[src/rtl/mc_control_unit.sv]
// Multicycle MIPS control unit: holds the instruction register and steps each
// instruction through FETCH/DECODE/EXEC/MEM/WB, with a memory-wait timeout.

package cpu_types_pkg;
    typedef enum logic [5:0] {
        RTYPE = 6'h00, J     = 6'h02, JAL   = 6'h03, BEQ   = 6'h04,
        BNE   = 6'h05, ADDI  = 6'h08, ADDIU = 6'h09, SLTI  = 6'h0A,
        SLTIU = 6'h0B, ANDI  = 6'h0C, ORI   = 6'h0D, XORI  = 6'h0E,
        LUI   = 6'h0F, LW    = 6'h23, SW    = 6'h2B, HALT  = 6'h3F
    } opcode_t;

    typedef enum logic [5:0] {
        SLL  = 6'h00, SRL  = 6'h02, JR   = 6'h08, ADD  = 6'h20,
        ADDU = 6'h21, SUB  = 6'h22, SUBU = 6'h23, AND  = 6'h24,
        OR   = 6'h25, XOR  = 6'h26, NOR  = 6'h27, SLT  = 6'h2A,
        SLTU = 6'h2B
    } funct_t;

    typedef enum logic [3:0] {
        ALU_SLL = 4'd0, ALU_SRL = 4'd1, ALU_ADD = 4'd2, ALU_SUB  = 4'd3,
        ALU_AND = 4'd4, ALU_OR  = 4'd5, ALU_XOR = 4'd6, ALU_NOR  = 4'd7,
        ALU_SLT = 4'd8, ALU_SLTU = 4'd9
    } aluop_t;
endpackage

module mc_control_unit
    import cpu_types_pkg::*;
#(
    parameter int WORD_W      = 32,
    parameter int MEM_TIMEOUT = 64,
    parameter int COUNT_W     = 16
) (
    input  logic               CLK,
    input  logic               RST,
    input  logic [WORD_W-1:0]  imemload,
    input  logic               ihit,
    input  logic               dhit,
    input  logic               zero,
    output logic               iREN,
    output logic               dREN,
    output logic               dWEN,
    output logic               IRWrite,
    output logic               PCWrite,
    output logic [2:0]         PCsrc,
    output logic               RegWrite,
    output logic [1:0]         RegDst,
    output logic               MemtoReg,
    output logic [1:0]         ALUsrc,
    output aluop_t             aluop,
    output logic               lui,
    output logic [WORD_W-1:0]  instr,
    output logic               halt,
    output logic               bus_err,
    output logic               illegal,
    output logic [COUNT_W-1:0] instr_count
);

    localparam logic [2:0] FETCH  = 3'd0;
    localparam logic [2:0] DECODE = 3'd1;
    localparam logic [2:0] EXEC   = 3'd2;
    localparam logic [2:0] MEM    = 3'd3;
    localparam logic [2:0] WB     = 3'd4;
    localparam logic [2:0] HALTED = 3'd5;
    localparam logic [2:0] ERROR  = 3'd6;

    localparam logic [2:0] PC_NPC  = 3'd0;
    localparam logic [2:0] PC_JR   = 3'd2;
    localparam logic [2:0] PC_JUMP = 3'd3;
    localparam logic [2:0] PC_BNE  = 3'd4;
    localparam logic [2:0] PC_BEQ  = 3'd5;

    localparam int              WAIT_W     = (MEM_TIMEOUT > 1) ? $clog2(MEM_TIMEOUT) : 1;
    localparam int              LIMIT_I    = (MEM_TIMEOUT > 0) ? MEM_TIMEOUT - 1 : 0;
    localparam logic [WAIT_W-1:0] WAIT_LIMIT = WAIT_W'(LIMIT_I);

    logic [2:0]        state, next;
    logic [WAIT_W-1:0] wait_cnt;
    opcode_t           op;
    funct_t            fn;
    logic              legal;
    logic              timed_out;
    logic              retire;

    assign op        = opcode_t'(instr[31:26]);
    assign fn        = funct_t'(instr[5:0]);
    assign timed_out = (MEM_TIMEOUT != 0) && (wait_cnt == WAIT_LIMIT);
    assign retire    = (next == FETCH) &&
                       (state == DECODE || state == EXEC || state == MEM || state == WB);

    always_comb begin
        legal = 1'b0;
        case (op)
            J, JAL, BEQ, BNE, ADDI, ADDIU, SLTI, SLTIU,
            ANDI, ORI, XORI, LUI, LW, SW, HALT: legal = 1'b1;
            RTYPE: begin
                case (fn)
                    SLL, SRL, JR, ADD, ADDU, SUB, SUBU,
                    AND, OR, XOR, NOR, SLT, SLTU: legal = 1'b1;
                    default:                      legal = 1'b0;
                endcase
            end
            default: legal = 1'b0;
        endcase
    end

    // NOTE: every output gets a default before the case so no path leaves one unassigned (no latches).
    always_comb begin
        next     = state;
        iREN     = 1'b0;
        dREN     = 1'b0;
        dWEN     = 1'b0;
        IRWrite  = 1'b0;
        PCWrite  = 1'b0;
        PCsrc    = PC_NPC;
        RegWrite = 1'b0;
        RegDst   = 2'd0;
        MemtoReg = 1'b0;
        ALUsrc   = 2'd0;
        aluop    = ALU_SLL;
        lui      = 1'b0;
        illegal  = 1'b0;

        case (state)
            FETCH: begin
                iREN = 1'b1;
                if (ihit) begin
                    IRWrite = 1'b1;
                    PCWrite = 1'b1;
                    next    = DECODE;
                end else if (timed_out) begin
                    next = ERROR;
                end
            end

            DECODE: begin
                if (!legal) begin
                    illegal = 1'b1;
                    next    = FETCH;
                end else begin
                    case (op)
                        HALT: next = HALTED;
                        J: begin
                            PCWrite = 1'b1;
                            PCsrc   = PC_JUMP;
                            next    = FETCH;
                        end
                        JAL: begin
                            PCWrite  = 1'b1;
                            PCsrc    = PC_JUMP;
                            RegWrite = 1'b1;
                            RegDst   = 2'd2;
                            next     = FETCH;
                        end
                        default: next = EXEC;
                    endcase
                end
            end

            EXEC: begin
                next = WB;
                case (op)
                    RTYPE: begin
                        case (fn)
                            SLL:        begin aluop = ALU_SLL; ALUsrc = 2'd1; end
                            SRL:        begin aluop = ALU_SRL; ALUsrc = 2'd1; end
                            SUB, SUBU:  aluop = ALU_SUB;
                            AND:        aluop = ALU_AND;
                            OR:         aluop = ALU_OR;
                            XOR:        aluop = ALU_XOR;
                            NOR:        aluop = ALU_NOR;
                            SLT:        aluop = ALU_SLT;
                            SLTU:       aluop = ALU_SLTU;
                            default:    aluop = ALU_ADD;
                        endcase
                        if (fn == JR) begin
                            PCWrite = 1'b1;
                            PCsrc   = PC_JR;
                            next    = FETCH;
                        end
                    end
                    // Branches compare two registers, so the ALU keeps rdat2.
                    BEQ: begin
                        aluop   = ALU_SUB;
                        PCWrite = zero;
                        PCsrc   = PC_BEQ;
                        next    = FETCH;
                    end
                    BNE: begin
                        aluop   = ALU_SUB;
                        PCWrite = !zero;
                        PCsrc   = PC_BNE;
                        next    = FETCH;
                    end
                    ANDI:   begin aluop = ALU_AND;  ALUsrc = 2'd3; end
                    ORI:    begin aluop = ALU_OR;   ALUsrc = 2'd3; end
                    XORI:   begin aluop = ALU_XOR;  ALUsrc = 2'd3; end
                    SLTI:   begin aluop = ALU_SLT;  ALUsrc = 2'd2; end
                    SLTIU:  begin aluop = ALU_SLTU; ALUsrc = 2'd2; end
                    LW, SW: begin aluop = ALU_ADD;  ALUsrc = 2'd2; next = MEM; end
                    default: begin aluop = ALU_ADD; ALUsrc = 2'd2; end
                endcase
            end

            MEM: begin
                dREN = (op == LW);
                dWEN = (op != LW);
                if (dhit) begin
                    next = (op == LW) ? WB : FETCH;
                end else if (timed_out) begin
                    next = ERROR;
                end
            end

            WB: begin
                RegWrite = 1'b1;
                RegDst   = (op == RTYPE) ? 2'd1 : 2'd0;
                MemtoReg = (op == LW);
                lui      = (op == LUI);
                next     = FETCH;
            end

            HALTED, ERROR: next = state;

            default: next = FETCH;
        endcase
    end

    // NOTE: sequential state uses non-blocking assignments so every register samples pre-edge values.
    always_ff @(posedge CLK or posedge RST) begin
        if (RST) begin
            state       <= FETCH;
            instr       <= '0;
            halt        <= 1'b0;
            bus_err     <= 1'b0;
            instr_count <= '0;
            wait_cnt    <= '0;
        end else begin
            state <= next;
            if (IRWrite) instr <= imemload;
            if (next == HALTED) halt <= 1'b1;
            if (next == ERROR) bus_err <= 1'b1;
            if (retire) instr_count <= instr_count + 1'b1;
            if (next != state) begin
                wait_cnt <= '0;
            end else if (state == FETCH || state == MEM) begin
                wait_cnt <= wait_cnt + 1'b1;
            end
        end
    end

endmodule
[config.mk]
export PLATFORM = asap7
export DESIGN_NAME = mc_control_unit
export DESIGN_NICKNAME = d
export VERILOG_FILES = /design/src/rtl/mc_control_unit.sv
export SDC_FILE = /design/constraint.sdc
export NUM_CORES = 1
export LEC_CHECK = 0
export BUFFER_PORTS_ARGS = -buffer_cell BUFx2_ASAP7_75t_R
export CAP_MARGIN = 20
export CORE_MARGIN = 1.5
export CORE_UTILIZATION = 40
export CORNER = BC
export CTS_BUF_LIST = BUFx4_ASAP7_75t_R BUFx8_ASAP7_75t_R BUFx16f_ASAP7_75t_R
export DETAILED_ROUTE_END_ITERATION = 7
export PLACE_DENSITY_LB_ADDON = 0.2
export SLEW_MARGIN = 20
export SYNTH_ARGS = -nofsm -noshare
export SYNTH_HDL_FRONTEND = slang
export SYNTH_SLANG_ARGS = --single-unit
[constraint.sdc]
# times in ps, capacitances in fF
create_clock -name CLK -period 480 [get_ports CLK]
set_clock_uncertainty 10 [all_clocks]
set_input_delay 96 -clock CLK [delete_from_list [all_inputs] [get_ports CLK]]
set_output_delay 96 -clock CLK [all_outputs]
set_load 1 [all_outputs]
# Yosys cells after proc, flatten, opt, wreduce, memory -nomap -nowiden
# Memories as Yosys holds them, arrays and structs flattened.
# Index checks and enable logic that the tools add are counted.
word_totals:
  regBits: 59
  latch_bits: 0
  ramBits: 0
  mem_bits_ro: 64
  out_inout_bits: 70
  word_cells: 108
  memories: 1
op_classes:
  n_addsub: 2
  n_mul: 0
  div: 0
  order_cmp: 0
  eq_ne: 36
  n_shift: 0
  muxes: 44
  n_bitwise: 0
  reduce_logical: 19
memory_table:
  columns: ["name", "words", "word_bits", "read_ports", "rd_ports_with_merged_regs", "wr", "line_no", "source"]
  rows:
  - ["(no name shown)", 64, 1, 1, 0, 0, "96", "case (fn)"]
ops:
  columns: ["operator", "n"]
  rows:
  - ["6-bit == test (second input constant)", 12]
  - ["6-bit by 4-bit == test with 1-bit output (second input constant)", 9]
  - ["4-bit one-hot mux with 9 select lines", 1]
  - ["4-bit one-hot mux with 7 select lines", 1]
  - ["6-bit by 2-bit == test with 1-bit output (second input constant)", 3]
  - ["3-bit two-way mux", 6]
  - ["3-bit one-hot mux with 3 select lines", 2]
  - ["16-bit by 1-bit adder with 16-bit output (second input constant)", 1]
  - ["1-bit two-way mux", 16]
  - ["3-bit == test (second input constant)", 5]
  - ["3-bit one-hot mux with 5 select lines", 1]
  - ["15-bit OR reduction", 1]
  - ["6-bit by 3-bit == test with 1-bit output (second input constant)", 2]
  - ["6-bit zero test", 2]
  - ["2-bit two-way mux", 6]
  - ["6-bit two-way mux", 2]
  - ["3-bit one-hot mux with 2 select lines", 2]
  - ["2-bit OR reduction", 6]
  - ["6-bit by 1-bit adder with 6-bit output (second input constant)", 1]
  - ["3-bit by 2-bit == test with 1-bit output (second input constant)", 2]
  - ["3-bit zero test", 2]
  - ["6-bit inequality test (second input constant)", 1]
  - ["1-bit one-hot mux with 3 select lines", 2]
  - ["2-bit one-hot mux with 3 select lines", 1]
  - ["10 further kinds", 14]

# Longest topological paths before layout
# Gate-level depths: netlist of the first run.
logic_depth:
  depth_word: 7
  ltp_mapped: 10
  ltp_nobuf: 7

# Least setup slack after synthesis of the first run
# Ideal clock, no wire load.
synth_timing:
  path_kind: "input-to-reg"
  start: "input dhit"
  end: "register instr_count[5]"
  t_arrival_ps: 257.5
  path_slack_ps: 197.3
  cell_stages: 8
  n_path_buf: 1
  cell_sequence: "OR3x1 > OAI21x1 > AO33x2 > AO211x2 > OR3x2 > BUFx6f > OR4x1 > XNOR2x1"
synth_between:
  elab_chain_cells: 4
synth_rtl:
  columns: ["item", "line_no", "source"]
  rows:
  - ["from (decl)", "37", "input logic dhit,"]
  - ["3-bit two-way mux", "207", "if (dhit) begin"]
  - ["3-bit one-hot mux with 5 select lines", "123", "case (state)"]
  - ["named net next[2]", "76", "logic [2:0] state, next;"]
  - ["3-bit zero test", "87", "assign retire = (next == FETCH) &&"]
  - ["1-bit logical AND", "87", null]
  - ["to (signal assigned)", "242", "if (retire) instr_count <= instr_count + 1'b1;"]
  - ["to (decl)", "55", "output logic [COUNT_W-1:0] instr_count"]
# The timed path passes the listed nets, and every way through them passes these cells.
# A chain may end at the register's enable or synchronous reset.

# Final worst setup path of the first run
layout_timing:
  start: "register instr[29]"
  end: "output PCWrite"
layout_between:
  elab_chain_cells: 5
  word_cells_on_any_way: 23
  cone_classes: "eq/ne: 15; mux: 5; reduce/logical: 3"
layout_rtl:
  columns: ["item", "line_no", "source"]
  rows:
  - ["from (decl)", "51", "output logic [WORD_W-1:0] instr,"]
  - ["from (signal assigned)", "239", "if (IRWrite) instr <= imemload;"]
  - ["6-bit == test (tied with other cells)", "92", "case (op)"]
  - ["15-bit OR reduction or 2-bit OR reduction (tied branches)", null, null]
  - ["1-bit one-hot mux with 2 select lines or 1-bit two-way mux (tied branches)", "92, 140", null]
  - ["1-bit two-way mux", "136", "if (!legal) begin"]
  - ["1-bit one-hot mux with 3 select lines (*)", "123", null]
  - ["to (decl)", "43", "output logic PCWrite,"]
# Mark *: on every way between the ends. The rest lies on a longest branch, timed or not.

==> results of run 1 <==
## cells in the final DEF, fill, tap and decap left out, drive strengths merged, types with 3 or more instances in the layout
master     Yosys  routed
AND2          12      12
AND3          22      22
OR5            3       3
OR3           14      14
OAI21          8       8
BUF           19     121
AND4          12      12
AO32           3       3
NAND2          7       7
DFFASRHQN     59      59
AO21           8       8
OR4            9       9
XNOR2         16      16
AO211          3       3
TIEHI          1      59
OA21          39      39
INV           60      61
NOR2           9       9
OR2           39      39
XOR2           4       4
## worst max-delay path by stage
stage	startpoint	to	slack, ps	cells past startpoint
finish	instr[29]	PCWrite	118	6
detailed placement	ihit	instr_count[9]	147	7
floorplan	dhit	instr_count[5]	197	8
global placement	ihit	instr_count[9]	151	7
CTS	instr[29]	PCWrite	116	6
global route	instr[29]	PCWrite	108	6
## cell usage after synthesis (all sizes together) (2+ instances only)
| cell | instances |
|---|---|
| AND2 | 12 |
| AND3 | 22 |
| AND4 | 12 |
| AO21 | 8 |
| AO211 | 3 |
| AO22 | 2 |
| AO32 | 3 |
| BUF | 19 |
| DFFASRHQN | 59 |
| INV | 60 |
| NAND2 | 7 |
| NOR2 | 9 |
| NOR3 | 2 |
| OA21 | 39 |
| OA211 | 2 |
| OA33 | 2 |
| OAI21 | 8 |
| OR2 | 39 |
| OR3 | 14 |
| OR4 | 9 |
| OR5 | 3 |
| XNOR2 | 16 |
| XOR2 | 4 |
## state kept, by name (all words and copies together), names as in the netlist
| name | flops |
|---|---|
| bus_err | 1 |
| halt | 1 |
| state | 3 |
| instr_count | 16 |
| instr | 32 |
| wait_cnt | 6 |
## metal layers
layer | track usage (%) | vias to the layer above
M7 | 0 | -
M6 | 0 | 0
M5 | 2.15 | 0
M4 | 3.07 | 58
M3 | 13.1 | 222
M2 | 15.8 | 2065
M1 | - | 1440
## kinds of logic after synthesis
family	count (synthesis)	share of synthesized area, %
xor gates and xnor gates	20	6.54
AOI/OAI and AO/OA	71	15.9
DFF	59	44.4
and+or+nand+nor	131	24.2
buffers and inverters	79	8.97
other	1	0.0868
## where the power goes
group | switching [mW] | internal, mW
sequential | 0.0884 | 0.301
clock | 0.0636 | 0.0876
combinational | 0.293 | 0.319
total | 0.445 | 0.708
## worst max-delay path: cells and delay by family, from the launching register on
kind / cells / cell delay [ps]
and+or+nand+nor: 3 / 94
buffers and inverters: 1 / 14
DFF: 1 / 68
AOI/OAI and AO/OA: 2 / 34
## per-stage QoR
step / cell area, µm² / total power, mW
after floorplan: 52.9 / 0.898
after global placement: 61.3 / 1.00
after detailed placement: 61.3 / 1.01
after CTS: 63.1 / 1.16
after global routing: 63.1 / 1.20
final: 63.1 / 1.15
## cell type report
class | count | area, µm² | share of cell area, %
Timing Repair Buffer | 107 | 7.81 | 12.4
Tie cell | 59 | 2.58 | 4.09
Inverter | 60 | 2.68 | 4.25
Sequential cell | 59 | 22.4 | 35.4
Clock buffer | 14 | 1.72 | 2.73
Clock inverter | 1 | 0.0729 | 0.116
Multi-Input combinational cell | 222 | 23.5 | 37.2
Tap cell | 82 | 2.39 | 3.79
==> impl_metrics.tcl, run 1 <==
set metrics [dict create \
    wl_m2_um 441 \
    fin_crit_ps 362 \
    crit_type "flip-flop to output port" \
    setup_slack_ps 118 \
    cts-htree-levels 3 \
    worstPathMaxFanout 11 \
    dpl.hpwl_um 873 \
    port_buffers 106 \
    worst_hold_slack_ps 36.0 \
    clock_sinks 59 \
    cts_buffers 9 \
    drtIter0Drc 125 \
    min_path_type "flip-flop to flip-flop" \
    worst_pin_slew_ps 192 \
    fin_tns_setup_ps 0 \
    max_stage_delay_ps 68 \
    wl_m4_um 109 \
    leakage_nw 34.3 \
    ant_nets 0 \
    yosys_most_used_dff "DFFASRHQNx1" \
    ys_seq_area_share_pct 44.4 \
    insertion_delay_ps 45 \
    ys_types 38 \
    rsz0062_at_grt "no" \
    synth.top_cell.area_share_pct 44.4 \
    power_density_nw_per_um2 18300 \
    peakVddDrop_v 0.00830 \
    fmax_mhz 2760 \
    slew_headroom_pct 39.9 \
    synth_cells 361 \
    hold_end "bus_err" \
    rrSetupSlack_ps 163 \
    finalWirelength_um 1120 \
    async_flop_share_pct 100 \
    stdcell_count 604 \
    grt_pass1_wl_um 1780 \
    post-route-period-util_pct 75.4 \
    dieWidth_um 14.2 \
    hold_depth 2 \
    start_kind "flip-flop" \
    place_congestion 0.541 \
    synth_largest_area_cell "DFFASRHQNx1" \
    cts_setup_buffers 0 \
    ctsResizeCount 0 \
    cp.arrival_ps 256 \
    cts_tree "done" \
    avgSynthCellArea_um2 0.140 \
    synthTopCellsByArea "DFFASRHQNx1, OA21x2, OR2x2, INVx1, AND3x1" \
    drc 0 \
    grt-ovfl-total 0 \
    grt_pass1_vias 3619 \
    routed.top_layer "M5" \
    ctsHoldBuffers 0 \
    utilization_pct 51.0 \
    track_usage_pct 6.93 \
    cp_slowest_cell "DFFASRHQNx1" \
    synth_area_um2 50.4 \
    slew_violations 0 \
    grt_max_degree 60 \
    ys_seq_elements 59 \
    rows 41 \
    reg2regPathDepth 7 \
    fillers 695 \
    finalSetupViolCount 0 \
    path_clk_slew_ps 14 \
    hp-start "bus_err" \
    die-area_um2 202 \
    io_pins 107 \
    cp.required_ps 374 \
    synthToLayoutAreaGrowth_pct 25.2 \
    status "complete, no violations" \
    coreArea_um2 124 \
    cts_buffer_depth 2 \
    dp_cells 589 \
    r2r-end "instr_count[9]" \
    crit_path_cell_trace "AND4x2, AND4x2, AND3x1, AO21x1, AO221x1, BUFx2" \
    cp-end-kind "output port" \
    crit_path_frequent_cell "AND4x2" \
    viasPerCell 6.27 \
    drive_gt1_share_pct 46.6 \
    pre_cts_slack_ps 147 \
    start_util_pct 40.7 \
    routedWlPerCell_um 1.85 \
    num_antenna_cells 0 \
    drv_cap 0 \
    cts_root_buf "BUFx4" \
    dr.pass1.iters 3 \
    die_y_um 14.2 \
    nets 555 \
    finalHoldViolCount 0 \
    synth_warnings 1 \
    vias 3785 \
    dr_wl_m3_um 523 \
    timing.rr.start "state[2]" \
]
Note: power is estimated with default switching activity, not from simulation.
==> run 2, diff against run 1 <==
==> constraint.sdc (replaced) <==
# times in ps, capacitances in fF
create_clock -name CLK -period 340 [get_ports CLK]
set_clock_uncertainty 10 [all_clocks]
set_input_delay 68 -clock CLK [delete_from_list [all_inputs] [get_ports CLK]]
set_output_delay 68 -clock CLK [all_outputs]
set_load 1 [all_outputs]
==> impl_metrics.tcl, run 2 (synthesis gave the netlist of run 1 again) <==
set metrics [dict create \
    power_mw 1.62 \
    r2r-end "instr_count[9]" \
    io_pins 107 \
    dr_wl_m3_um 526 \
    status "complete, no violations" \
    post-route-period-util_pct 96.1 \
    viasPerCell 6.31 \
    cp-end-kind "output port" \
    final_common_cell "BUFx2" \
    crit_path_frequent_cell "AND4x2" \
    cp.required_ps 262 \
    cts_buffers 9 \
    largestRegisters "instr: 32 flops, instr_count: 16 flops, wait_cnt: 6 flops" \
    path_depth 6 \
    fin_tns_setup_ps 0 \
    rsz0062_at_grt "no" \
    drive_gt1_share_pct 47.2 \
    nets 560 \
    ctsHoldBuffers 0 \
    routedWlPerCell_um 1.88 \
    cp_slowest_cell "DFFASRHQNx1" \
    finalWirelength_um 1150 \
    die-area_um2 202 \
    slew_violations 0 \
    cp.arrival_ps 249 \
    cts_tree "done" \
    drc 0 \
    coreArea_um2 124 \
    vias 3848 \
    start_util_pct 40.7 \
    timing.rr.start "state[0]" \
    grt_pass1_wl_um 1790 \
    rrSetupSlack_ps 44 \
    rows 41 \
    wl_m2_um 436 \
    ant_nets 0 \
    die_y_um 14.2 \
    cp_top_family "simple AND/OR/NAND/NOR gates" \
    routed.top_layer "M5" \
    grt_pass1_vias 3529 \
    dr.pass1.iters 3 \
    clock_sinks 59 \
    wl_m4_um 139 \
    min_path_type "input port to flip-flop" \
    regMostFlops "instr" \
    dieWidth_um 14.2 \
    slew_headroom_pct 38.8 \
    cts_buffer_depth 2 \
    crit_type "flip-flop to output port" \
    worstPathMaxFanout 7 \
    drv_cap 0 \
    max_stage_delay_ps 60 \
    largest_reg_flops 32 \
    hold_end "instr[19]" \
    worst_pin_slew_ps 196 \
    cts-htree-levels 3 \
    peakVddDrop_v 0.0115 \
    track_usage_pct 7.06 \
    leakage_nw 34.4 \
    fin_crit_ps 327 \
    power_density_nw_per_um2 25600 \
    synthToLayoutAreaGrowth_pct 25.7 \
    port_buffers 106 \
    drtIter0Drc 62 \
    grt-ovfl-total 0 \
    grt_max_degree 60 \
    fmax_mhz 3060 \
    finalHoldViolCount 0 \
    start_kind "flip-flop" \
    mostFrequentLayoutCells "BUFx2, DFFASRHQNx1, TIEHIx1" \
    cts_root_buf "BUFx4" \
    crit_path_cell_trace "AND4x2, AND4x2, AND3x1, AO21x1, AO221x1, BUFx2" \
    dpl.hpwl_um 884 \
    path_clk_slew_ps 17 \
    place_congestion 0.541 \
    fillers 717 \
    finalSetupViolCount 0 \
    hp-start "imemload[19]" \
    insertion_delay_ps 46 \
    hold_depth 3 \
    cts_setup_buffers 0 \
    ctsResizeCount 0 \
    num_antenna_cells 0 \
    reg2regPathDepth 7 \
    critical_path_buf_inv_count 1 \
]
## run 2: changes by cell type in the layout (fill, tap and decap cells not counted)
cell   previous run  this run
BUFx3             1         6
BUFx4            10        11
BUFx8             4         1
INVx2             4         5
INVx4             0         2
## run 2: worst max-delay path by stage
stage	end	startpoint	slack, ps
after floorplan	instr_count[5]	state[1]	71
after global placement	instr_count[9]	instr[27]	52
after detailed placement	instr_count[9]	state[0]	48
after CTS	PCWrite	instr[27]	11
after global routing	PCWrite	instr[27]	3
final	PCWrite	instr[27]	13
## run 2: worst register-to-register path: cells and delay by family (launching register included)
kind                   cells  stage delay, ps
AND/OR/NAND/NOR            4             136
flip-flops                 1              64
AO/OA/AOI/OAI              1              31
XOR/XNOR                   1              22
buffers and inverters      1              21
## run 2: routing by layer
| metal | global-route usage [%] | vias up |
|---|---|---|
| M6 | 0 | 0 |
| M4 | 3.45 | 62 |
| M3 | 13.0 | 272 |
| M7 | 0 | - |
| M2 | 15.7 | 2062 |
| M1 | - | 1452 |
| M5 | 2.75 | 0 |
## run 2: per-stage QoR
stage | cells | utilization [%] | hold WS (ps) | cell area, µm² | setup WS, ps
floorplan | 419 | - | 35.3 | 52.9 | 70.8
global placement | 594 | 49.9 | 35.7 | 61.7 | 52.1
detailed placement | 594 | 49.9 | 36.3 | 61.7 | 48.3
CTS | 610 | 51.2 | 32.9 | 63.4 | 10.8
global route | 610 | 51.2 | 31.8 | 63.4 | 2.68
finish | 610 | 51.2 | 34.6 | 63.4 | 13.1
## run 2: area by class of cell
type / instances / area (µm²) / area share (%)
Clock inverter: 4 / 0.306 / 0.483
Tie cell: 59 / 2.58 / 4.07
Tap cell: 82 / 2.39 / 3.77
Clock buffer: 12 / 1.30 / 2.05
Timing Repair Buffer: 112 / 8.25 / 13.0
Sequential cell: 59 / 22.4 / 35.3
Multi-Input combinational cell: 222 / 23.5 / 37.1
Inverter: 60 / 2.68 / 4.23
## run 2: power by group
part	total (mW)	internal, mW	switching [mW]
logic	0.896	0.461	0.434
clock network	0.197	0.0958	0.102
registers	0.531	0.425	0.106
==> run 3, diff against run 2 <==
--- a/config.mk
+++ b/config.mk
@@ -10,9 +10,8 @@
 export CORE_MARGIN = 1.5
 export CORE_UTILIZATION = 40
 export CORNER = BC
-export CTS_BUF_LIST = BUFx4_ASAP7_75t_R BUFx8_ASAP7_75t_R BUFx16f_ASAP7_75t_R
 export DETAILED_ROUTE_END_ITERATION = 7
-export PLACE_DENSITY_LB_ADDON = 0.2
+export SETUP_SLACK_MARGIN = 5.0
 export SLEW_MARGIN = 20
 export SYNTH_ARGS = -nofsm -noshare
 export SYNTH_HDL_FRONTEND = slang
==> impl_metrics.tcl, run 3 (synthesis gave the netlist of run 1 again) <==
set metrics [dict create \
    crit_path_frequent_cell "AND4x2" \
    finalHoldViolCount 0 \
    fin_crit_ps 323 \
    vias 3770 \
    routedWlPerCell_um 1.92 \
    power_mw 1.61 \
    fmax_mhz 3090 \
    mostFrequentLayoutCells "BUFx2, DFFASRHQNx1, TIEHIx1" \
    nets 560 \
    grt_pass1_vias 3725 \
    io_pins 107 \
    post-route-period-util_pct 95.1 \
    fin_tns_setup_ps 0 \
    drive_gt1_share_pct 47.0 \
    num_antenna_cells 0 \
    largest_reg_flops 32 \
    rsz0062_at_grt "no" \
    rows 41 \
    crit_type "flip-flop to output port" \
    track_usage_pct 7.21 \
    insertion_delay_ps 46 \
    port_buffers 106 \
    viasPerCell 6.20 \
    grt_max_degree 60 \
    cts_root_buf "BUFx4" \
    dieWidth_um 14.2 \
    power_density_nw_per_um2 25500 \
    slew_violations 0 \
    cp.required_ps 262 \
    pre_cts_slack_ps 48.5 \
    regMostFlops "instr" \
    die_y_um 14.2 \
    reg2regPathDepth 7 \
    cts_setup_buffers 0 \
    cts-htree-levels 3 \
    die-area_um2 202 \
    ctsHoldBuffers 0 \
    cts_tree "done" \
    ant_nets 0 \
    min_path_type "input port to flip-flop" \
    ctsResizeCount 0 \
    setup_slack_ps 16.6 \
    cp.arrival_ps 245 \
    start_kind "flip-flop" \
    coreArea_um2 124 \
    synthToLayoutAreaGrowth_pct 25.3 \
    max_stage_delay_ps 59 \
    slew_headroom_pct 41.8 \
    fillers 716 \
    drtIter0Drc 68 \
    peakVddDrop_v 0.0111 \
    largestRegisters "instr: 32 flops, instr_count: 16 flops, wait_cnt: 6 flops" \
    cp_slowest_cell "DFFASRHQNx1" \
    finalSetupViolCount 0 \
    grt-ovfl-total 0 \
    crit_path_cell_trace "AND4x2, AND4x2, AND3x1, AO21x1, AO221x1, BUFx2" \
    cts_buffer_depth 2 \
    cts_buffers 9 \
    worst_pin_slew_ps 186 \
    place_congestion 0.538 \
    place_area_um2 61.7 \
    grt_pass1_wl_um 1830 \
    dr.pass1.iters 3 \
    leakage_nw 34.3 \
    worstPathMaxFanout 7 \
    status "complete, no violations" \
    drv_cap 0 \
    clock_sinks 59 \
    final_area_um2 63.1 \
    hold_depth 3 \
    finalWirelength_um 1170 \
    cp-end-kind "output port" \
    path_clk_slew_ps 15 \
    dpl.hpwl_um 899 \
    drc 0 \
    start_util_pct 40.7 \
    final_common_cell "BUFx2" \
]
-- run 3: changes by cell type in the layout (fill, tap and decap cells not counted) --
| cell | change |
|---|---|
| BUFx4 | -2 |
| INVx4 | -1 |
| BUFx2 | +2 |
| INVx2 | -1 |
-- run 3: layer usage --
layer	track usage, %	routed length, µm
M2	16.1	463
M3	13.0	525
M4	3.77	132
M5	2.87	47
M6	0	0
M7	0	0
-- run 3: final timing paths --
path	startpoint	end	slack, ps
worst max-delay path	instr[27]	PCWrite	17
worst min-delay path	imemload[11]	instr[11]	36
worst max register to register	state[0]	instr_count[9]	45
worst min register to register	instr_count[11]	instr_count[11]	36
max in group asynchronous	RST	instr[2]	229
min in group asynchronous	RST	instr_count[5]	57
-- run 3: area by class of cell --
class | instances | area (µm²) | share of cell area [%]
multi-input combinational | 222 | 23.5 | 37.2
sequential | 59 | 22.4 | 35.4
timing repair buffer | 112 | 8.25 | 13.1
inverter | 60 | 2.68 | 4.25
tie | 59 | 2.58 | 4.09
tap | 82 | 2.39 | 3.79
clock buffer | 12 | 1.24 | 1.96
clock inverter | 2 | 0.160 | 0.254
-- run 3: worst max-delay path, delay by kind of cell, from the launching register on --
kind                   cells  cell delay, ps
and+or+nand+nor            3              92
DFF                        1              59
AOI/OAI and AO/OA          2              33
buffers and inverters      1              14
-- run 3: stage by stage --
step	util, %	hold slack [ps]	instances
2_1_floorplan	-	35.3	419
3_3_place_gp	49.9	35.6	594
3_5_place_dp	49.9	36.5	594
4_1_cts	51.0	33.9	608
5_1_grt	51.0	33.1	608
6_report	51.0	35.6	608
-- run 3: power by group --
| group | internal, mW | switching (mW) |
|---|---|---|
| logic | 0.461 | 0.436 |
| clock network | 0.0868 | 0.0931 |
| registers | 0.425 | 0.108 |
